This run uses the IHP SG13G2 PDK with a modified .lib file. The gates' delay, capacitance and power values were changed, so the results differ from those of the original IHP SG13G2. The other PDK files (.lef, .gds, wire RC) are unchanged.

[src/rtl/router_egress_arbiter.sv]
// Round-robin egress arbiter: one packet per grant from three FIFOs, first byte out 2 cycles after the header read.
// Holds on !out_ready, aborts and flushes the channel after TIMEOUT stalled cycles; PARITY_CHECK_EN adds the parity check.
module router_egress_arbiter #(
  parameter int DATA_W  = 8,
  parameter int LEN_W   = 6,
  parameter int TIMEOUT = 30
) (
  input  logic              clock,
  input  logic              reset,
  input  logic              fifo_empty_0,
  input  logic              fifo_empty_1,
  input  logic              fifo_empty_2,
  input  logic [DATA_W-1:0] data_out_0,
  input  logic [DATA_W-1:0] data_out_1,
  input  logic [DATA_W-1:0] data_out_2,
  output logic              read_enb_0,
  output logic              read_enb_1,
  output logic              read_enb_2,
  output logic              soft_reset_0,
  output logic              soft_reset_1,
  output logic              soft_reset_2,
  output logic [DATA_W-1:0] out_data,
  output logic              out_valid,
  output logic              out_last,
  input  logic              out_ready,
  output logic [1:0]        grant_chan,
  output logic              busy,
  output logic              parity_err
);

  localparam int               SW         = $clog2(TIMEOUT + 1);
  localparam logic [SW-1:0]    STALL_LAST = SW'(TIMEOUT - 1);
  localparam logic [SW-1:0]    STALL_ONE  = SW'(1);
  localparam logic [LEN_W:0]   REM_ONE    = (LEN_W + 1)'(1);

  typedef enum logic [2:0] {IDLE, HEADER, STREAM, DONE, ABORT} state_t;

  typedef struct packed {
    logic [DATA_W-1:0] data;
    logic              last;
`ifdef PARITY_CHECK_EN
    logic              perr;
`endif
  } ent_t;

  state_t            state, state_nx;
  logic [1:0]        rr_ptr, grant_q, pick, pick_c1, pick_c2;
  logic              pick_vld;
  logic [2:0]        empty_v;
  logic              empty_sel;
  logic [DATA_W-1:0] data_sel;
  logic [LEN_W:0]    remaining, eff_rem;
  logic              rd_pend, rd_last, hdr_inflight;
  logic              rd_issue, can_read, pop, stream_end, timeout_hit;
  logic [1:0]        occ, slots_used;
  ent_t              ent0, ent1, push_ent;
  logic [SW-1:0]     stall_cnt;

  function automatic logic [1:0] inc3(input logic [1:0] c);
    return (c == 2'd2) ? 2'd0 : c + 2'd1;
  endfunction

  assign empty_v = {fifo_empty_2, fifo_empty_1, fifo_empty_0};

  always_comb begin
    empty_sel = 1'b1;
    data_sel  = '0;
    case (grant_q)
      2'd0:    begin empty_sel = fifo_empty_0; data_sel = data_out_0; end
      2'd1:    begin empty_sel = fifo_empty_1; data_sel = data_out_1; end
      2'd2:    begin empty_sel = fifo_empty_2; data_sel = data_out_2; end
      default: ;
    endcase
  end

  always_comb begin
    pick_c1  = inc3(rr_ptr);
    pick_c2  = inc3(pick_c1);
    pick_vld = 1'b0;
    pick     = rr_ptr;
    if (!empty_v[rr_ptr]) begin
      pick_vld = 1'b1;
    end else if (!empty_v[pick_c1]) begin
      pick_vld = 1'b1;
      pick     = pick_c1;
    end else if (!empty_v[pick_c2]) begin
      pick_vld = 1'b1;
      pick     = pick_c2;
    end
  end

  assign out_valid   = (occ != 2'd0);
  assign pop         = out_valid & out_ready;
  assign timeout_hit = out_valid && !out_ready && (stall_cnt == STALL_LAST);

  // The header read lands in the first STREAM cycle, so its length is used straight off the FIFO bus.
  assign eff_rem = hdr_inflight ? ({1'b0, data_sel[2 +: LEN_W]} + REM_ONE) : remaining;

  // Slots counted after this cycle's pop: keeps the buffer at or under 2 entries without a bubble.
  assign slots_used = occ - {1'b0, pop} + {1'b0, rd_pend};
  assign can_read   = (state == STREAM) && (eff_rem != '0) && !empty_sel &&
                      (slots_used < 2'd2) && !timeout_hit;
  assign rd_issue   = ((state == HEADER) && !empty_sel) || can_read;
  assign stream_end = (state == STREAM) && (eff_rem == '0) && !rd_pend && (occ == 2'd1) && pop;

  always_ff @(posedge clock) begin
    if (reset) state <= IDLE;
    else       state <= state_nx;
  end

  always_comb begin
    state_nx = state;
    case (state)
      IDLE:    if (pick_vld) state_nx = HEADER;
      HEADER:  if (!empty_sel) state_nx = STREAM;
      STREAM:  if (stream_end) state_nx = DONE;
      DONE:    state_nx = IDLE;
      ABORT:   state_nx = IDLE;
      default: state_nx = IDLE;
    endcase
    if (timeout_hit && (state inside {HEADER, STREAM, DONE})) state_nx = ABORT;
  end

  always_comb begin
    read_enb_0   = rd_issue && (grant_q == 2'd0);
    read_enb_1   = rd_issue && (grant_q == 2'd1);
    read_enb_2   = rd_issue && (grant_q == 2'd2);
    soft_reset_0 = (state == ABORT) && (grant_q == 2'd0);
    soft_reset_1 = (state == ABORT) && (grant_q == 2'd1);
    soft_reset_2 = (state == ABORT) && (grant_q == 2'd2);
    busy         = (state != IDLE);
  end

  assign grant_chan = grant_q;
  assign out_data   = out_valid ? ent0.data : '0;
  assign out_last   = out_valid & ent0.last;

`ifdef PARITY_CHECK_EN
  logic [DATA_W-1:0] par_acc;

  always_ff @(posedge clock) begin
    if (reset || state == IDLE)  par_acc <= '0;
    else if (rd_pend && !rd_last) par_acc <= par_acc ^ data_sel;
  end

  always_comb begin
    push_ent      = '0;
    push_ent.data = data_sel;
    push_ent.last = rd_last;
    push_ent.perr = rd_last && (par_acc != data_sel);
  end

  assign parity_err = pop & ent0.perr;
`else
  always_comb begin
    push_ent      = '0;
    push_ent.data = data_sel;
    push_ent.last = rd_last;
  end

  assign parity_err = 1'b0;
`endif

  always_ff @(posedge clock) begin
    if (reset) begin
      rr_ptr       <= 2'd0;
      grant_q      <= 2'b11;
      remaining    <= '0;
      rd_pend      <= 1'b0;
      rd_last      <= 1'b0;
      hdr_inflight <= 1'b0;
      occ          <= 2'd0;
      ent0         <= '0;
      ent1         <= '0;
      stall_cnt    <= '0;
    end else begin
      rd_pend      <= rd_issue;
      rd_last      <= can_read && (eff_rem == REM_ONE);
      hdr_inflight <= (state == HEADER) && rd_issue;
      if (state == STREAM) remaining <= can_read ? eff_rem - REM_ONE : eff_rem;

      case (state)
        IDLE:        if (pick_vld) grant_q <= pick;
        DONE, ABORT: begin
          rr_ptr  <= inc3(grant_q);
          grant_q <= 2'b11;
        end
        default: ;
      endcase

      if (timeout_hit || pop || state == IDLE) stall_cnt <= '0;
      else if (out_valid && !out_ready)        stall_cnt <= stall_cnt + STALL_ONE;

      if (timeout_hit) begin
        occ <= 2'd0;
      end else begin
        case ({rd_pend, pop})
          2'b10: begin
            if (occ == 2'd0) ent0 <= push_ent;
            else             ent1 <= push_ent;
            occ <= occ + 2'd1;
          end
          2'b01: begin
            ent0 <= ent1;
            occ  <= occ - 2'd1;
          end
          2'b11: begin
            if (occ == 2'd1) begin
              ent0 <= push_ent;
            end else begin
              ent0 <= ent1;
              ent1 <= push_ent;
            end
          end
          default: ;
        endcase
      end
    end
  end

endmodule

[config.mk]
export PLATFORM = ihp-sg13g2
export DESIGN_NAME = router_egress_arbiter
export DESIGN_NICKNAME = d
export VERILOG_FILES = /design/src/rtl/router_egress_arbiter.sv
export SDC_FILE = /design/constraint.sdc
export NUM_CORES = 1
export LEC_CHECK = 0
export ABC_AREA = 1
export BUFFER_PORTS_ARGS = -buffer_cell sg13g2_buf_2
export CAP_MARGIN = 20
export CORE_ASPECT_RATIO = 1.75
export CORE_MARGIN = 35
export CORE_UTILIZATION = 40
export DETAILED_ROUTE_END_ITERATION = 12
export LIB_FILES = /design/modified/sg13g2_stdcell_typ_1p20V_25C.lib
export PLACE_DENSITY = 0.7
export SETUP_SLACK_MARGIN = 0.3
export SLEW_MARGIN = 20
export SYNTH_ARGS = -nofsm -noshare
export SYNTH_HDL_FRONTEND = slang
export SYNTH_SLANG_ARGS = --single-unit
[constraint.sdc]
create_clock -name clock -period 1.1 [get_ports clock]
set_input_delay 0.165 -clock clock [delete_from_list [all_inputs] [get_ports clock]]
set_output_delay 0.165 -clock clock [all_outputs]
set_load 0.02 [all_outputs]
[ihp-sg13g2_excerpts/config.mk]
# From ihp-sg13g2/config.mk (excerpt)
# The design's config.mk overrides what is set with ?=.
export DONT_USE_CELLS += \
sg13g2_lgcp_1 \
sg13g2_sighold \
sg13g2_slgcp_1 \
sg13g2_dfrbp_2
export IO_PLACER_V ?= Metal2
export IO_PLACER_H ?= Metal3
export CORE_MARGIN ?= 17.5
export PLACE_DENSITY ?= 0.65
export MIN_ROUTING_LAYER    ?= Metal2
export MAX_ROUTING_LAYER    ?= Metal5
[ihp-sg13g2_excerpts/tech.lef]
# From ihp-sg13g2/lef/sg13g2_tech.lef (excerpt)
LAYER Metal2
  TYPE ROUTING ;
  DIRECTION VERTICAL ;
  PITCH 0.48 ;
  WIDTH 0.20 ;
END Metal2
LAYER Metal3
  TYPE ROUTING ;
  DIRECTION HORIZONTAL ;
  PITCH 0.42 ;
  WIDTH 0.20 ;
END Metal3
LAYER Metal4
  TYPE ROUTING ;
  DIRECTION VERTICAL ;
  PITCH 0.48 ;
  WIDTH 0.20 ;
END Metal4
LAYER Metal5
  TYPE ROUTING ;
  DIRECTION HORIZONTAL ;
  PITCH 0.42 ;
  WIDTH 0.20 ;
END Metal5
# From ihp-sg13g2/lef/sg13g2_stdcell.lef (excerpt)
SITE CoreSite
  CLASS CORE ;
  SIZE 0.48 BY 3.78 ;
END CoreSite
[ihp-sg13g2_excerpts/setRC.tcl]
# From ihp-sg13g2/setRC.tcl (excerpt)
# Resistance in kohm and capacitance in pF, per um of wire. Final timing uses extracted values instead.
set_layer_rc -layer Metal2 -resistance 2.53519E-03 -capacitance 1.69121E-04
set_layer_rc -layer Metal3 -resistance 1.54329E-03 -capacitance 1.82832E-04
set_layer_rc -layer Metal4 -resistance 6.31424E-04 -capacitance 1.66454E-04
set_layer_rc -layer Metal5 -resistance 6.84051E-04 -capacitance 8.57431E-05
set_wire_rc -signal -resistance 2.07259E-03 -capacitance 1.73072E-04
set_wire_rc -clock -resistance 2.48603E-03 -capacitance 1.44812E-04
[ihp-sg13g2_excerpts/modified/cells.lib]
/* modified .lib (not the original values) */
/* An excerpt, not the whole library; the values are the modified ones that the flow read. It holds,
   for a selection of cell families, the type with the most total area after synthesis of the first
   run. It also covers part of the worst setup path after layout of the first run. Some of that
   path's arcs have their delay table, with only the index points near the path's slews and loads.
   The other tables are samples, cut to their first index points. Other cells, attributes and tables
   are omitted. */
/* /design/modified/sg13g2_stdcell_typ_1p20V_25C.lib (modified) */
library (sg13g2_stdcell_typ_1p20V_25C) {
  delay_model : table_lookup;
  capacitive_load_unit (1,pf);
  leakage_power_unit : "1pW";
  time_unit : "1ns";
  voltage_unit : "1V";
  nom_voltage : 1.2;
  power_lut_template (POWER_7x7ds1) {
    variable_1 : input_transition_time;
    variable_2 : total_output_net_capacitance;
  }
  lu_table_template (TIMING_DELAY_7x7ds1) {
    variable_1 : input_net_transition;
    variable_2 : total_output_net_capacitance;
  }
  power_lut_template (passive_POWER_7x1ds1) {
    variable_1 : input_transition_time;
  }
  cell (sg13g2_a21oi_1) {
    area : 9.072;
    cell_leakage_power : 104.174;
    pin (Y) {
      direction : "output";
      function : "!((A1*A2)+B1)";
      timing () {
        related_pin : "A2";
        timing_sense : negative_unate;
        timing_type : combinational;
        cell_fall (TIMING_DELAY_7x7ds1) {
          index_1 ("0.0186, 0.0966");
          index_2 ("0.001, 0.0234");
          values ( \
            "0.0288594, 0.0912404", \
            "0.0478666, 0.115885" \
          );
        }
      }
      internal_power () {
        related_pin : "B1";
        rise_power (POWER_7x7ds1) {
          index_1 ("0.0186, 0.0966");
          index_2 ("0.001, 0.0234");
          values ( \
            "0.00233707, 0.00280336", \
            "0.00227512, 0.00254401" \
          );
        }
      }
    }
    pin (A1) {
      direction : "input";
      capacitance : 0.00358656;
    }
    pin (A2) {
      direction : "input";
      capacitance : 0.00362889;
    }
    pin (B1) {
      direction : "input";
      capacitance : 0.00342517;
    }
  }
  cell (sg13g2_and3_1) {
    area : 12.7008;
    cell_leakage_power : 152.528;
    pin (X) {
      direction : "output";
      function : "(A*B*C)";
    }
    pin (A) {
      direction : "input";
      capacitance : 0.00339786;
    }
    pin (B) {
      direction : "input";
      capacitance : 0.00336931;
    }
    pin (C) {
      direction : "input";
      capacitance : 0.00338012;
    }
  }
  cell (sg13g2_and3_2) {
    area : 12.7008;
    pin (X) {
      direction : "output";
      function : "(A*B*C)";
      timing () {
        related_pin : "B";
        timing_sense : positive_unate;
        timing_type : combinational;
        cell_fall (TIMING_DELAY_7x7ds1) {
          index_1 ("0.0186, 0.0966");
          index_2 ("0.001, 0.0468, 0.078");
          values ( \
            "0.0422804, 0.0780165, 0.097295", \
            "0.0639063, 0.10007, 0.119451" \
          );
        }
      }
    }
    pin (A) {
      direction : "input";
      capacitance : 0.00342298;
    }
    pin (B) {
      direction : "input";
      capacitance : 0.00338211;
    }
    pin (C) {
      direction : "input";
      capacitance : 0.00338731;
    }
  }
  cell (sg13g2_buf_1) {
    area : 7.2576;
    cell_leakage_power : 98.1821;
    pin (X) {
      direction : "output";
      function : "A";
    }
    pin (A) {
      direction : "input";
      capacitance : 0.00237656;
    }
  }
  cell (sg13g2_buf_2) {
    area : 9.072;
    pin (X) {
      direction : "output";
      function : "A";
      timing () {
        related_pin : "A";
        timing_sense : positive_unate;
        timing_type : combinational;
        cell_rise (TIMING_DELAY_7x7ds1) {
          index_1 ("0.0186, 0.0966");
          index_2 ("0.001, 0.0468, 0.078");
          values ( \
            "0.045976, 0.103486, 0.139373", \
            "0.0766769, 0.135073, 0.170921" \
          );
        }
      }
    }
    pin (A) {
      direction : "input";
      capacitance : 0.00275022;
    }
  }
  cell (sg13g2_dfrbpq_1) {
    area : 48.9888;
    cell_leakage_power : 607.514;
    pin (Q) {
      direction : "output";
      function : "IQ";
    }
    pin (CLK) {
      direction : "input";
      capacitance : 0.00384986;
      internal_power () {
        rise_power (passive_POWER_7x1ds1) {
          index_1 ("0.0186, 0.0966, 0.174");
          values ( \
            "0.00894791, 0.00863501, 0.00865639" \
          );
        }
      }
    }
    pin (D) {
      direction : "input";
      capacitance : 0.00197327;
    }
    pin (RESET_B) {
      direction : "input";
      capacitance : 0.00707046;
    }
    ff (IQ,IQN) {
      clear : "RESET_B'";
      clocked_on : "CLK";
      next_state : "D";
    }
  }
  cell (sg13g2_dfrbpq_2) {
    area : 50.8032;
    pin (Q) {
      direction : "output";
      function : "IQ";
      timing () {
        related_pin : "CLK";
        timing_sense : non_unate;
        timing_type : rising_edge;
        cell_rise (TIMING_DELAY_7x7ds1) {
          index_1 ("0.0186, 0.0966");
          index_2 ("0.001, 0.0468");
          values ( \
            "0.0870891, 0.124407", \
            "0.106615, 0.143928" \
          );
        }
      }
    }
    pin (CLK) {
      direction : "input";
      capacitance : 0.00386289;
    }
    pin (D) {
      direction : "input";
      capacitance : 0.00197836;
    }
    pin (RESET_B) {
      direction : "input";
      capacitance : 0.0071317;
    }
    ff (IQ,IQN) {
      clear : "RESET_B'";
      clocked_on : "CLK";
      next_state : "D";
    }
  }
  cell (sg13g2_inv_1) {
    area : 5.4432;
    cell_leakage_power : 85.0543;
    pin (Y) {
      direction : "output";
      function : "!(A)";
    }
    pin (A) {
      direction : "input";
      capacitance : 0.0028101;
    }
  }
  cell (sg13g2_inv_4) {
    area : 10.8864;
    pin (Y) {
      direction : "output";
      function : "!(A)";
      timing () {
        related_pin : "A";
        timing_sense : negative_unate;
        timing_type : combinational;
        cell_fall (TIMING_DELAY_7x7ds1) {
          index_1 ("0.0186, 0.0966");
          index_2 ("0.001, 0.0936");
          values ( \
            "0.0136623, 0.060576", \
            "0.0268635, 0.0988487" \
          );
        }
      }
    }
    pin (A) {
      direction : "input";
      capacitance : 0.0109967;
    }
  }
  cell (sg13g2_nand2_1) {
    area : 7.2576;
    cell_leakage_power : 80.4331;
    pin (Y) {
      direction : "output";
      function : "!(A*B)";
    }
    pin (A) {
      direction : "input";
      capacitance : 0.00380943;
    }
    pin (B) {
      direction : "input";
      capacitance : 0.00393112;
    }
  }
  cell (sg13g2_nand2_2) {
    area : 10.8864;
    pin (Y) {
      direction : "output";
      function : "!(A*B)";
      timing () {
        related_pin : "B";
        timing_sense : negative_unate;
        timing_type : combinational;
        cell_fall (TIMING_DELAY_7x7ds1) {
          index_1 ("0.0186, 0.0966, 0.174");
          index_2 ("0.001, 0.0468");
          values ( \
            "0.0248195, 0.0985569", \
            "0.0424431, 0.125913", \
            "0.0523375, 0.14926" \
          );
        }
      }
    }
    pin (A) {
      direction : "input";
      capacitance : 0.00738094;
    }
    pin (B) {
      direction : "input";
      capacitance : 0.00754133;
    }
  }
  cell (sg13g2_nor2_1) {
    area : 7.2576;
    cell_leakage_power : 63.0219;
    pin (Y) {
      direction : "output";
      function : "!(A+B)";
      internal_power () {
        related_pin : "B";
        rise_power (POWER_7x7ds1) {
          index_1 ("0.0186, 0.0966, 0.174");
          index_2 ("0.001, 0.0234");
          values ( \
            "0.00165321, 0.00196243", \
            "0.00159147, 0.00177497", \
            "0.00170552, 0.0017586" \
          );
        }
      }
    }
    pin (A) {
      direction : "input";
      capacitance : 0.0040441;
    }
    pin (B) {
      direction : "input";
      capacitance : 0.00388235;
    }
  }
  cell (sg13g2_nor2_2) {
    area : 10.8864;
    pin (Y) {
      direction : "output";
      function : "!(A+B)";
      timing () {
        related_pin : "B";
        timing_sense : negative_unate;
        timing_type : combinational;
        cell_rise (TIMING_DELAY_7x7ds1) {
          index_1 ("0.0186, 0.0966");
          index_2 ("0.0234, 0.039");
          values ( \
            "0.0645562, 0.0942338", \
            "0.0866073, 0.116951" \
          );
        }
      }
    }
    pin (A) {
      direction : "input";
      capacitance : 0.00771842;
    }
    pin (B) {
      direction : "input";
      capacitance : 0.00745375;
    }
  }
  cell (sg13g2_o21ai_1) {
    area : 9.072;
    cell_leakage_power : 108.91;
    pin (Y) {
      direction : "output";
      function : "!((A1+A2)*B1)";
      timing () {
        related_pin : "A2";
        timing_sense : negative_unate;
        timing_type : combinational;
        cell_rise (TIMING_DELAY_7x7ds1) {
          index_1 ("0.0186, 0.0966");
          index_2 ("0.001, 0.0234");
          values ( \
            "0.043278, 0.160109", \
            "0.0650441, 0.186474" \
          );
        }
      }
    }
    pin (A1) {
      direction : "input";
      capacitance : 0.00438302;
    }
    pin (A2) {
      direction : "input";
      capacitance : 0.00434278;
    }
    pin (B1) {
      direction : "input";
      capacitance : 0.00417252;
    }
  }
  cell (sg13g2_tiehi) {
    area : 7.2576;
    cell_leakage_power : 56.9048;
    pin (L_HI) {
      direction : "output";
      function : "1";
    }
  }
  cell (sg13g2_xnor2_1) {
    area : 14.5152;
    cell_leakage_power : 251.249;
    pin (Y) {
      direction : "output";
      function : "!(A^B)";
      timing () {
        related_pin : "A";
        timing_sense : non_unate;
        timing_type : combinational;
        cell_rise (TIMING_DELAY_7x7ds1) {
          index_1 ("0.0186, 0.0966, 0.174");
          index_2 ("0.001, 0.0234");
          values ( \
            "0.041885, 0.14354", \
            "0.0630921, 0.168309", \
            "0.0762663, 0.189703" \
          );
        }
      }
    }
    pin (A) {
      direction : "input";
      capacitance : 0.00607153;
    }
    pin (B) {
      direction : "input";
      capacitance : 0.00549537;
    }
  }
}
Results with the modified .lib:
# ---- Yosys cells after proc, flatten, opt, wreduce, memory -nomap -nowiden
# Cells that the tools add are included.
dict set report totals {
  latchBits 0
  elab_cells 136
  memories 0
  output_inout_bits 20
  ram_bits 0
  input_bits 30
  reg_bits 42
  rom_bits 0
}
dict set report op_classes {
  reduce_logical 48
  eq_ne 23
  multipliers 0
  order_cmp 4
  n_div 0
  bitwise_logic 3
  shift 0
  muxes 34
  n_addsub 10
}
# operator n
set ops {}
lappend ops {{two-way mux 9 bit} 4}
lappend ops {{one-hot mux 9 bit (3 select lines)} 1}
lappend ops {{one-hot mux 8 bit (3 select lines)} 1}
lappend ops {{logical AND 1 bit} 20}
lappend ops {{one-hot mux 9 bit (2 select lines)} 1}
lappend ops {{two-way mux 2 bit} 7}
lappend ops {{two-way mux 7 bit} 2}
lappend ops {{two-way mux 3 bit} 4}
lappend ops {{inequality test 2 bit (second input constant)} 6}
lappend ops {{== test 2 bit (second input constant)} 5}
lappend ops {{< comparator 2 x 3 -> 1 bit (second input constant)} 3}
lappend ops {{inequality test 3 bit (second input constant)} 3}
lappend ops {{one-hot mux 3 bit (3 select lines)} 1}
lappend ops {{AND reduction 3 bit} 3}
lappend ops {{nonzero test 3 bit} 3}
lappend ops {{adder 2 x 1 -> 2 bit (second input constant)} 4}
lappend ops {{two-way mux 8 bit} 1}
lappend ops {{one-hot mux 2 bit (2 select lines)} 2}
lappend ops {{nonzero test 2 bit} 4}
lappend ops {{OR reduction 2 bit} 4}
lappend ops {{adder 6 x 1 -> 7 bit (second input constant)} 1}
lappend ops {{== test 7 x 1 -> 1 bit (second input constant)} 1}
lappend ops {{zero test 7 bit} 1}
lappend ops {{nonzero test 7 bit} 1}
lappend ops {{22 further kinds} 39}

# ---- Depth between registers and ports, before layout
# Gate-level depths: netlist of the first run.
dict set report depth {
  ltp_word 12
  ltp_mapped 17
  mapped_depth_nobuf 17
}

# ---- Least setup slack after synthesis of the first run
# Ideal clock, no wire load.
dict set report synth_path {
  kind {register to output}
  start {reg grant_q[0] (netlist: grant_chan[0])}
  end {out read_enb_0}
  n_path_buf 0
  path_stages_with_launch 17
  required_ps 935
  slack_ps -96
  t_arrival_ps 1031
  path_cell_list {dfrbpq_1 inv_4 nor2_2 nand2_1 nor2b_2 nor2_2 a21oi_1 nand2_1 nand2_2 inv_4 nand2_2 nor2_2 nand2_2 o21ai_1 inv_1 a21oi_2 nor2_1}
}
dict set report synth_between {
  elab_chain_len 11
  elab_cells_between_ends 16
  cone_classes {1 x add/sub; 2 x eq/ne; 3 x mux; 10 x reduce/logical}
}
# element line_no
set synth_lines {}
lappend synth_lines {{start, declared} 47} ;# logic [1:0] rr_ptr, grant_q, pick, pick_c1, pick_c2;
lappend synth_lines {{start signal, assigned} 183} ;# IDLE: if (pick_vld) grant_q <= pick;
lappend synth_lines {{== test 2 bit (tied with other cells)} 68} ;# case (grant_q)
lappend synth_lines {{one-hot mux 8 bit (3 select lines)} 68}
lappend synth_lines {{adder 6 x 1 -> 7 bit} 97} ;# assign eff_rem = hdr_inflight ? ({1'b0, data_sel[2 +: LEN_W]} + REM_ONE) : remaining;
lappend synth_lines {{two-way mux 7 bit} 97}
lappend synth_lines {{nonzero test 7 bit} 101} ;# assign can_read = (state == STREAM) && (eff_rem != '0) && !empty_sel &&
lappend synth_lines {{logical AND 1 bit (3 in a row)} 101}
lappend synth_lines {{logical AND 1 bit} 102} ;# (slots_used < 2'd2) && !timeout_hit;
lappend synth_lines {{logical OR 1 bit} 103} ;# assign rd_issue = ((state == HEADER) && !empty_sel) || can_read;
lappend synth_lines {{logical AND 1 bit *} 125} ;# read_enb_0 = rd_issue && (grant_q == 2'd0);
lappend synth_lines {{end, declared} 16} ;# output logic read_enb_0,
# Mark *: on every way between the ends. The rest lies on a longest branch, timed or not.

# ---- Worst setup path in the final report of the first run
dict set report layout_path {
  start {reg grant_q[0] (netlist: grant_chan[0])}
  end {reg remaining[5]}
}
dict set report layout_between {
  elab_chain_len 10
  elab_cells_between_ends 15
  cone_classes {2 x add/sub; 2 x eq/ne; 4 x mux; 7 x reduce/logical}
}
# element line_no
set layout_lines {}
lappend layout_lines {{branches (longest 9 deep; another with adder 6 x 1 -> 7 bit)} n/a}
lappend layout_lines {{two-way mux 7 bit *} 180} ;# if (state == STREAM) remaining <= can_read ? eff_rem - REM_ONE : eff_rem;
lappend layout_lines {{end signal, assigned} 180}
lappend layout_lines {{end, declared} 52} ;# logic [LEN_W:0] remaining, eff_rem;
# Mark *: on every way between the ends.
# A chain may end at the register's enable or synchronous reset.

# ---- Cells and area after synthesis of the first run, for the excerpt's cell types
# cell n area_um2
set synth_cells_by_type {}
lappend synth_cells_by_type {dfrbpq_1 42 2057.5}
lappend synth_cells_by_type {nor2_1 71 515.3}
lappend synth_cells_by_type {a21oi_1 46 417.3}
lappend synth_cells_by_type {nand2_1 48 348.4}
lappend synth_cells_by_type {o21ai_1 32 290.3}
lappend synth_cells_by_type {inv_1 47 255.8}
lappend synth_cells_by_type {buf_1 9 65.3}
lappend synth_cells_by_type {nand2_2 6 65.3}
lappend synth_cells_by_type {nor2_2 6 65.3}
lappend synth_cells_by_type {xnor2_1 4 58.1}
lappend synth_cells_by_type {and3_1 3 38.1}
lappend synth_cells_by_type {inv_4 3 32.7}
lappend synth_cells_by_type {and3_2 1 12.7}
lappend synth_cells_by_type {buf_2 1 9.1}
lappend synth_cells_by_type {tiehi 1 7.3}
lappend synth_cells_by_type {{types not in the excerpt (18)} 72 776.4}
lappend synth_cells_by_type {total 392 5014.9}

# ---- Worst setup path after layout of the first run, arc by arc
# Extracted parasitics: loads include the wires, and delays are computed at the effective capacitance, not at the whole load.
dict set report layout_launch {
  kind {register to register}
  launch_clk_at_ns 0.1410
}
# cell arc edges input_wire_delay_ns input_slew_ns output_load_pF cell_delay_ns out_arrival_ns
set layout_arcs {}
lappend layout_arcs {dfrbpq_2 {CLK -> Q} {rise -> rise} 0.0000 0.0260 0.0372 0.1181 0.2591}
lappend layout_arcs {inv_4 {A -> Y} {rise -> fall} 0.0006 0.0446 0.0204 0.0296 0.2892}
lappend layout_arcs {nor2_2 {B -> Y} {fall -> rise} 0.0002 0.0212 0.0342 0.0854 0.3748}
lappend layout_arcs {buf_1 {A -> X} {rise -> rise} 0.0007 0.0999 0.0050 0.0786 0.4541}
lappend layout_arcs {nand2_1 {A -> Y} {rise -> fall} 0.0000 0.0269 0.0042 0.0342 0.4884}
lappend layout_arcs {and3_2 {B -> X} {fall -> fall} 0.0000 0.0270 0.0198 0.0591 0.5475}
lappend layout_arcs {nor3_2 {B -> Y} {fall -> rise} 0.0003 0.0250 0.0104 0.0708 0.6187}
lappend layout_arcs {buf_2 {A -> X} {rise -> rise} 0.0001 0.0646 0.0177 0.0852 0.7040}
lappend layout_arcs {nor2_2 {B -> Y} {rise -> fall} 0.0002 0.0389 0.0131 0.0276 0.7318}
lappend layout_arcs {nor2_2 {A -> Y} {fall -> rise} 0.0002 0.0284 0.0094 0.0440 0.7760}
lappend layout_arcs {a21oi_2 {A1 -> Y} {rise -> fall} 0.0002 0.0358 0.0102 0.0411 0.8173}
lappend layout_arcs {buf_1 {A -> X} {fall -> fall} 0.0001 0.0370 0.0055 0.0587 0.8760}
lappend layout_arcs {buf_1 {A -> X} {fall -> fall} 0.0000 0.0221 0.0061 0.0548 0.9309}
lappend layout_arcs {buf_1 {A -> X} {fall -> fall} 0.0001 0.0232 0.0043 0.0514 0.9824}
lappend layout_arcs {buf_1 {A -> X} {fall -> fall} 0.0000 0.0190 0.0031 0.0477 1.0301}
lappend layout_arcs {buf_1 {A -> X} {fall -> fall} 0.0000 0.0164 0.0046 0.0497 1.0798}
lappend layout_arcs {buf_2 {A -> X} {fall -> fall} 0.0001 0.0195 0.0098 0.0601 1.1400}
lappend layout_arcs {nand2_2 {B -> Y} {fall -> rise} 0.0001 0.0226 0.0134 0.0324 1.1725}
lappend layout_arcs {nor2_2 {A -> Y} {rise -> fall} 0.0002 0.0304 0.0121 0.0273 1.2000}
lappend layout_arcs {nor3_2 {B -> Y} {fall -> rise} 0.0002 0.0199 0.0184 0.0928 1.2930}
lappend layout_arcs {nand2_2 {B -> Y} {rise -> fall} 0.0002 0.0953 0.0277 0.0903 1.3835}
lappend layout_arcs {o21ai_1 {A2 -> Y} {fall -> rise} 0.0004 0.0720 0.0050 0.0797 1.4636}
lappend layout_arcs {a21oi_1 {A2 -> Y} {rise -> fall} 0.0000 0.0668 0.0054 0.0534 1.5171}
dict set report layout_capture {
  t_arrival_ns 1.5172
  required_ns 1.1794
  slack_ns -0.3377
}

Results with the modified .lib:
==> flow_summary.json, run 1 <==
{
  "wl_per_cell_um": 20.87,
  "yosysWarnings": 1,
  "row_count": 38,
  "drt_iter0_markers": 187,
  "io_buffers": 48,
  "cts.sinks": 42,
  "synth_area_per_cell_um2": 12.79,
  "antenna_found_initial": 0,
  "grt_first_pass_wirelength_mm": 19.09,
  "final_max_slew_viol_count": 0,
  "ir_drop_v": 0.01096,
  "globalplace.congestion": 0.5207,
  "syn_to_final_growth_pct": 41.10,
  "ys_seq_area_frac": 0.4103,
  "fmax_mhz": 695.5,
  "cp_data_required_time_ns": 1.18,
  "metal2_length_mm": 7.397,
  "drive_gt1_frac": 0.2521,
  "metal4_length_um": 927,
  "cts_buffers": 9,
  "cts_tree": "done",
  "crit_fanout": 7,
  "nets": 625,
  "nWellTaps": 0,
  "antenna_cells": 0,
  "routed_via_density": 5.292,
  "crit_path_frequent_cell": "buf_1",
  "arrival_ns": 1.52,
  "setup_viol": 12,
  "grt_setup_unrepaired": "yes",
  "cts_max_path_buffers": 2,
  "pre_cts_slack_ns": -0.1716,
  "io_pins": 50,
  "rrSetupSlack_ns": -0.34,
  "critPathTopFamily": "simple AND/OR/NAND/NOR gates",
  "p_leak_nw": 337.0,
  "synthDominantCellAreaShare": 0.4103,
  "synth_cells": 392,
  "min_path_cells": 2,
  "drc": 0,
  "critPathBufInv": 9,
  "synthTopCellsByArea": "dfrbpq_1, nor2_1, a21oi_1",
  "clk_latency_ns": 0.14,
  "fin_crit_sh": 1.307,
  "slowest_delay_ns": 0.12,
  "synth_area_leader_cell": "dfrbpq_1",
  "start_util": 0.4133,
  "root_buffer": "buf_8",
  "grt_max_degree": 9,
  "cts_htree_levels": 3,
  "wl_metal3_mm": 4.174,
  "hold_viol": 0,
  "wl_mm": 12.50,
  "grt_usage": 0.04995,
  "hold_end": "ent1[8]",
  "min_path_type": "reg -> reg",
  "ys_top_cells_by_count": "nor2_1, nand2_1, inv_1",
  "power_density_nw_per_um2": 886.1,
  "synthesis.area_um2": 5015,
  "dp_hpwl_mm": 10.03,
  "path_cells": "inv_4 > nor2_2 > buf_1 > nand2_1 > and3_2 > nor3_2 > buf_2 > nor2_2 > nor2_2 > a21oi_2 > buf_1 > buf_1 > buf_1 > buf_1 > buf_1 > buf_2 > nand2_2 > nor2_2 > nor3_2 > nand2_2 > o21ai_1 > a21oi_1",
  "first_global_vias": 2924,
  "tns_ns": -2.724,
  "outcome": "finished with violations",
  "die_w_um": 154.6,
  "dieArea_um2": 33730,
  "drtAntennaViolNets": 0,
  "hp-start": "ent1[8]",
  "violations": "setup timing",
  "core-area_um2": 12130,
  "endpoint_kind": "flop",
  "yosysMostFrequentCell": "nor2_1",
  "synth_seq_cells": 42,
  "timing_worst_setup_path_type": "reg -> reg",
  "grt_overflow": 0,
  "layout_min_cycle_time_ns": 1.438,
  "relSlewSlack": 0.9326,
  "start_kind": "flop",
  "path_clk_slew_ns": 0.03,
  "drv_fanout": 0,
  "post-route-worst-setup-slack_ns": -0.3377,
  "first_pass_iters": 4,
  "slowest_stage": "dfrbpq_2",
  "rr_worst_depth": 22,
  "ys_types": 33,
  "fp.dieH_um": 218.1,
  "synthFlopType": "dfrbpq_1",
  "worst_pin_slew_ns": 0.1691,
  "rr_startpoint": "grant_chan[0]",
  "vias": 3170,
  "skew_ns": 0.002760,
  "r2r_end": "remaining[5]",
  "maxCapViolations": 0
}
worst max-delay path by stage:
stage                             start           end  slack (ns)  depth (start not counted)
after global routing      grant_chan[0]    read_enb_0       -0.42                         17
after global placement    grant_chan[0]    read_enb_2       -0.13                         16
after detailed placement  grant_chan[0]    read_enb_0       -0.17                         15
final                     grant_chan[0]  remaining[5]       -0.34                         22
after CTS                 grant_chan[0]    read_enb_0       -0.31                         17
after floorplan           grant_chan[0]    read_enb_0       -0.04                         16
per-layer routing:
metal,up-vias,share of wire,global-route usage
Metal1,1689,-,-
Metal2,1387,0.59,0.1418
Metal3,94,0.33,0.06245
Metal4,0,0.074,0.004288
Metal5,-,0,0
tightest hold or removal path: cells and delay by family (launching register included):
kind,cells,cell delay (ns)
buf+inv,1,0.02
compound gates,1,0.03
flops,1,0.09
sequential cells by signal, indices dropped and copies added, names as in the netlist:
signal,count
rd_pend,1
rr_ptr,2
occ,2
grant_chan,2
rd_last,1
ent1,9
state,3
ent0,9
remaining,7
hdr_inflight,1
stall_cnt,5
metrics by stage:
| step | std cells | util | hold slack, ns | area [um2] | power, W |
|---|---|---|---|---|---|
| after floorplan | 433 | - | 0.1525 | 5320 | 0.003580 |
| after global placement | 541 | 0.5129 | 0.1583 | 6223 | 0.004436 |
| after detailed placement | 541 | 0.5129 | 0.1601 | 6223 | 0.004489 |
| after CTS | 572 | 0.5547 | 0.1599 | 6731 | 0.005993 |
| after global routing | 599 | 0.5831 | 0.1685 | 7076 | 0.006667 |
| final | 599 | 0.5831 | 0.1648 | 7076 | 0.006270 |
report_power, final:
| group | internal, W | switching (W) | total, W |
|---|---|---|---|
| logic | 0.00113 | 0.00171 | 0.00284 |
| registers | 0.00199 | 0.000150 | 0.00214 |
| clock network | 0.000807 | 0.000482 | 0.00129 |
| total | 0.00393 | 0.00234 | 0.00627 |
cell usage in the layout, fill, tap and decap left out:
cell	synthesis	routed
a21oi_1	46	41
a21oi_2	2	7
a221oi_1	8	8
a22oi_1	3	3
and2_1	1	1
and3_1	3	2
and3_2	1	2
and4_1	2	2
buf_1	9	86
buf_2	1	65
buf_4	0	10
buf_8	0	15
dfrbpq_1	42	38
dfrbpq_2	0	4
inv_1	47	39
inv_2	2	8
inv_4	3	5
nand2_1	48	46
nand2_2	6	8
nand2b_1	4	4
nand2b_2	1	1
nand3_1	17	17
nand3b_1	3	3
nand4_1	1	1
nor2_1	71	59
nor2_2	6	18
nor2b_1	11	10
nor2b_2	1	2
nor3_1	9	7
nor3_2	4	6
nor4_1	1	1
o21ai_1	32	32
tiehi	1	42
tielo	1	1
xnor2_1	4	4
xor2_1	1	1
cell families (layout without fill, tap and decap cells):
kind of cell	count (synthesis)	after routing	share of synthesized area
AO/OA/AOI/OAI	91	91	0.1765
XOR/XNOR	5	5	0.01447
buffers and inverters	62	228	0.07525
flip-flops	42	42	0.4103
other	2	43	0.002894
AND/OR/NAND/NOR	190	190	0.3206
cell type report:
cell class	instances	area [um2]
sequential	42	2065
tie	43	312.1
clock buffer	15	299.4
inverter	52	324.8
multi-input combinational	286	2662
fill	734	5059
timing repair buffer	161	1413
what timing repair did:
item / 4_1_cts / 5_1_grt
pin swaps: 9 / 24
setup endpoints to repair: 42 / 40
setup buffers: 16 / 27
gates cloned: 0 / 0
hold buffers: 0 / 0
gates resized for setup: 22 / 37
(Power assumes the default switching activity.)
==> run 2, diff against run 1 <==
- SKIP_CTS_REPAIR_TIMING: unset -> 1
Results with the modified .lib:
==> run 2 against run 1 <==
The flow still finishes with violations (setup timing). Sequential share of layout area grew 0.33 points. Maximum frequency up 0.61%. Register-to-register slack gained 0.14 ns. Global-route usage is 0.14 points lower. Clock-buffer cell count stayed put. Highest routed layer unchanged.
==> flow_summary.json, run 2 (same netlist as run 1, synthesis figures left out) <==
{
  "outcome": "finished with violations",
  "violations": "setup timing",
  "grt_max_degree": 9,
  "drtAntennaViolNets": 0,
  "routed_via_density": 5.337,
  "min_path_cells": 2,
  "die_w_um": 154.6,
  "wl_per_cell_um": 21.11,
  "final_cell_mix": "buf_1, nor2_1, buf_2",
  "grt_setup_unrepaired": "yes",
  "min_path_type": "in -> reg",
  "clk_latency_ns": 0.14,
  "grt_first_pass_wirelength_mm": 18.48,
  "final_max_slew_viol_count": 0,
  "hold_viol": 0,
  "relSlewSlack": 0.9250,
  "tns_ns": -2.296,
  "start_kind": "flop",
  "io_buffers": 48,
  "power_density_nw_per_um2": 899.4,
  "row_count": 38,
  "setup_viol": 12,
  "dp.cells": 541,
  "antenna_found_initial": 0,
  "fin_hold_ws_ns": 0.1651,
  "final_common_cell": "buf_1",
  "first_global_vias": 2862,
  "drc": 0,
  "arrival_ns": 1.26,
  "reg_top3": "ent0 x9, ent1 x9, remaining x7",
  "dieArea_um2": 33730,
  "worst_pin_slew_ns": 0.1881,
  "wl_metal3_mm": 4.134,
  "globalplace.congestion": 0.5207,
  "wl_mm": 12.33,
  "crit_fanout": 7,
  "io_pins": 50,
  "timing_worst_setup_path_type": "reg -> out",
  "grt_usage": 0.04853,
  "rr_worst_depth": 17,
  "hold_end": "remaining[0]",
  "fmax_mhz": 699.8,
  "final_cell_count_no_fill": 584,
  "metal4_length_um": 593,
  "nWellTaps": 0,
  "cts_buffers": 9,
  "start_util": 0.4133,
  "drt_iter0_markers": 204,
  "core-area_um2": 12130,
  "vias": 3117,
  "p_leak_nw": 341.5,
  "root_buffer": "buf_8",
  "hp-start": "reset",
  "antenna_cells": 0,
  "nets": 610,
  "ir_drop_v": 0.01049,
  "cp_data_required_time_ns": 0.94,
  "drive_gt1_frac": 0.2483,
  "cts.sinks": 42,
  "fp.dieH_um": 218.1,
  "cts_max_path_buffers": 2,
  "syn_to_final_growth_pct": 39.51,
  "place_area_um2": 6223,
  "pre_cts_slack_ns": -0.1716,
  "cts_htree_levels": 3,
  "layout_min_cycle_time_ns": 1.429,
  "grt_overflow": 0,
  "rrSetupSlack_ns": -0.20,
  "fin_crit_sh": 1.299,
  "post-route-worst-setup-slack_ns": -0.3290,
  "path_clk_slew_ns": 0.03,
  "skew_ns": 0.003295,
  "design_area_um2": 6996,
  "dp_hpwl_mm": 10.03,
  "rr_startpoint": "grant_chan[0]",
  "maxCapViolations": 0,
  "r2r_end": "remaining[5]",
  "first_pass_iters": 4,
  "endpoint_kind": "output pin",
  "highest-signal-layer": "Metal4",
  "metal2_length_mm": 7.600,
  "cts_tree": "done",
  "drv_fanout": 0
}
run 2: changes by cell type in the layout (fill, tap and decap cells not counted), moves of 2 or more:
cell     before  now
buf_1        86   75
buf_2        65   61
buf_4        10    8
inv_1        39   41
inv_4         5    3
nor2_1       59   61
nor2_2       18   16
nor2b_1      10    8
nor2b_2       2    4
run 2: report_power, final:
part	internal [W]	switching, W	total (W)
Combinational	0.00116	0.00170	0.00286
Sequential	0.00199	0.000151	0.00214
Clock	0.000807	0.000483	0.00129
run 2: routing by layer:
metal,vias to the layer above,GRT usage
Metal2,1367,0.1405
Metal4,0,0
Metal3,92,0.06183
Metal1,1658,-
Metal5,-,0
run 2: through the flow:
step / utilization / total power, W
6_report: 0.5766 / 0.006292
3_3_place_gp: 0.5129 / 0.004436
2_1_floorplan: - / 0.003580
3_5_place_dp: 0.5129 / 0.004489
5_1_grt: 0.5766 / 0.006680
4_1_cts: 0.5375 / 0.005806
run 2: how the worst max path moves through the flow:
stage             startpoint    endpoint  slack, ns
3_3_place_gp   grant_chan[0]  read_enb_2      -0.13
4_1_cts        grant_chan[0]  read_enb_0      -0.33
3_5_place_dp   grant_chan[0]  read_enb_0      -0.17
5_1_grt        grant_chan[0]  read_enb_0      -0.46
6_report       grant_chan[0]  read_enb_0      -0.33
2_1_floorplan  grant_chan[0]  read_enb_0      -0.04
run 2: worst max-delay path: stages, from the launching register on:
cell and delay, ns:
dfrbpq_2 0.12, inv_4 0.03, nor2_2 0.10, nand2_1 0.06, nor2b_2 0.08, nor2_2 0.10, nand2_2 0.06, nor2_2 0.04
nor2_1 0.03, a21oi_2 0.05, inv_2 0.03, nor2_2 0.05, nand2_2 0.04, o21ai_1 0.08, inv_1 0.05, a21oi_2 0.09
nor2_1 0.04, buf_2 0.08
run 2: cell type report:
| type | instances | area (um2) |
|---|---|---|
| sequential | 42 | 2065 |
| multi-input combinational | 286 | 2669 |
| tie | 43 | 312.1 |
| fill | 733 | 5138 |
| timing repair buffer | 146 | 1337 |
| inverter | 52 | 313.9 |
| clock buffer | 15 | 299.4 |
==> run 3, diff against run 2 <==
- PLACE_DENSITY: 0.7 -> 0.67
- SLEW_MARGIN: 20 -> unset
Results with the modified .lib:
==> run 3 against run 2 <==
Critical path type unchanged. Global-route usage is 0.058 points lower. Sequential cell count stayed put. Combinational power is 3% lower. First-iteration DRC count is 29% lower. Power is 0.71% lower. Clock-buffer cell count is 1 higher. Non-clock buffer count is 4 lower. Die area stayed put. Sequential power hardly changed. The flow still finishes with violations (setup timing). Highest routed layer unchanged. Critical path depth is 2 lower. Largest power group unchanged.
==> flow_summary.json, run 3 (same netlist as run 1, synthesis figures left out) <==
{
  "core-area_um2": 12130,
  "critPathTopFamily": "simple AND/OR/NAND/NOR gates",
  "worst_pin_slew_ns": 0.1811,
  "final_common_cell": "buf_1",
  "reg_top3": "ent0 x9, ent1 x9, remaining x7",
  "fin_crit_sh": 1.270,
  "skew_ns": 0.004022,
  "root_buffer": "buf_8",
  "antenna_found_initial": 0,
  "layout_min_cycle_time_ns": 1.397,
  "maxCapViolations": 0,
  "syn_to_final_growth_pct": 41.50,
  "nets": 606,
  "p_leak_nw": 342.0,
  "power_density_nw_per_um2": 880.4,
  "critPathBufInv": 3,
  "path_cells": "nor2_2 > buf_8 > nand2_1 > and3_2 > nor3_2 > a21oi_2 > nor2_1 > a21oi_2 > nor2_2 > nand2_2 > o21ai_1 > inv_1 > a21oi_2 > nor2_1 > buf_2",
  "relSlewSlack": 0.9278,
  "grt_usage": 0.04795,
  "cts_max_path_buffers": 2,
  "ir_drop_v": 0.007033,
  "tns_ns": -1.631,
  "violations": "setup timing",
  "fillCellCount": 724,
  "clk_latency_ns": 0.15,
  "drc": 0,
  "dp.cells": 540,
  "arrival_ns": 1.23,
  "io_pins": 50,
  "start_util": 0.4133,
  "drt_iter0_markers": 144,
  "slowest_stage": "dfrbpq_2",
  "cts.sinks": 42,
  "cts_htree_levels": 3,
  "rrSetupSlack_ns": -0.18,
  "outcome": "finished with violations",
  "hold_viol": 0,
  "endpoint_kind": "output pin",
  "row_count": 38,
  "drv_fanout": 0,
  "cts_tree": "done",
  "drtAntennaViolNets": 0,
  "start_kind": "flop",
  "hp-start": "ent1[8]",
  "crit_start": "grant_chan[0]",
  "final_max_slew_viol_count": 0,
  "first_global_vias": 2824,
  "timing_worst_setup_path_type": "reg -> out",
  "dp_hpwl_mm": 9.991,
  "post-route-worst-setup-slack_ns": -0.2966,
  "slowest_delay_ns": 0.12,
  "grt_first_pass_wirelength_mm": 18.09,
  "path_clk_slew_ns": 0.03,
  "cp_data_required_time_ns": 0.94,
  "die_w_um": 154.6,
  "min_path_type": "reg -> reg",
  "globalplace.congestion": 0.5036,
  "setup_viol": 12,
  "vias": 3096,
  "drive_gt1_frac": 0.2668,
  "io_buffers": 48,
  "fp.dieH_um": 218.1,
  "final_cell_count_no_fill": 581,
  "crit_path_frequent_cell": "a21oi_2",
  "rr_startpoint": "grant_chan[0]",
  "crit_fanout": 6,
  "cts_buffers": 9,
  "routed_via_density": 5.329,
  "grt_setup_unrepaired": "yes",
  "final_cell_mix": "buf_1, buf_2, nor2_1",
  "finalPower_w": 0.006248,
  "wl_mm": 12.38,
  "grt_max_degree": 9,
  "nWellTaps": 0,
  "grt_overflow": 0,
  "antenna_cells": 0,
  "wl_per_cell_um": 21.31,
  "fmax_mhz": 716.0,
  "first_pass_iters": 4,
  "dieArea_um2": 33730
}
==> run 3: final cells by class <==
class	instances	area, um2	share of cell area
multi-input cells	286	2696	0.3800
flip-flops and latches	42	2065	0.2910
repair buffers	142	1393	0.1964
inverters	52	323.0	0.04551
tie cells	43	312.1	0.04398
clock buffers	16	306.6	0.04321
==> run 3: report_power, final <==
part | switching [W] | internal, W
clock | 0.000500 | 0.000818
sequential | 0.000156 | 0.00199
combinational | 0.00168 | 0.00110
total | 0.00234 | 0.00391
==> run 3: final timing paths <==
kind                  end  depth (start not counted)
max            read_enb_1                         15
min               ent1[8]                          2
max reg2reg  remaining[5]                         16
min reg2reg       ent1[8]                          2
==> run 3: through the flow <==
step | hold WS [ns] | worst slack, ns | area [um2] | utilization
floorplan | 0.1525 | -0.04250 | 5320 | -
global placement | 0.1584 | -0.1287 | 6242 | 0.5144
detailed placement | 0.1608 | -0.1774 | 6242 | 0.5144
CTS | 0.1648 | -0.3076 | 6548 | 0.5396
global route | 0.1726 | -0.3813 | 7096 | 0.5848
finish | 0.1630 | -0.2966 | 7096 | 0.5848
==> run 3: worst reg2reg max path, delay by kind of cell, from the launching register on <==
kind,cells,stage delay (ns)
and+or+nand+nor,12,0.87
buffers and inverters,2,0.12
AOI/OAI and AO/OA,2,0.11
DFF,1,0.12
==> run 3: routing by layer <==
layer | wire length [um] | track usage
Metal2 | 7661 | 0.1355
Metal3 | 4145 | 0.06131
Metal4 | 575 | 0.002989
Metal5 | 0 | 0
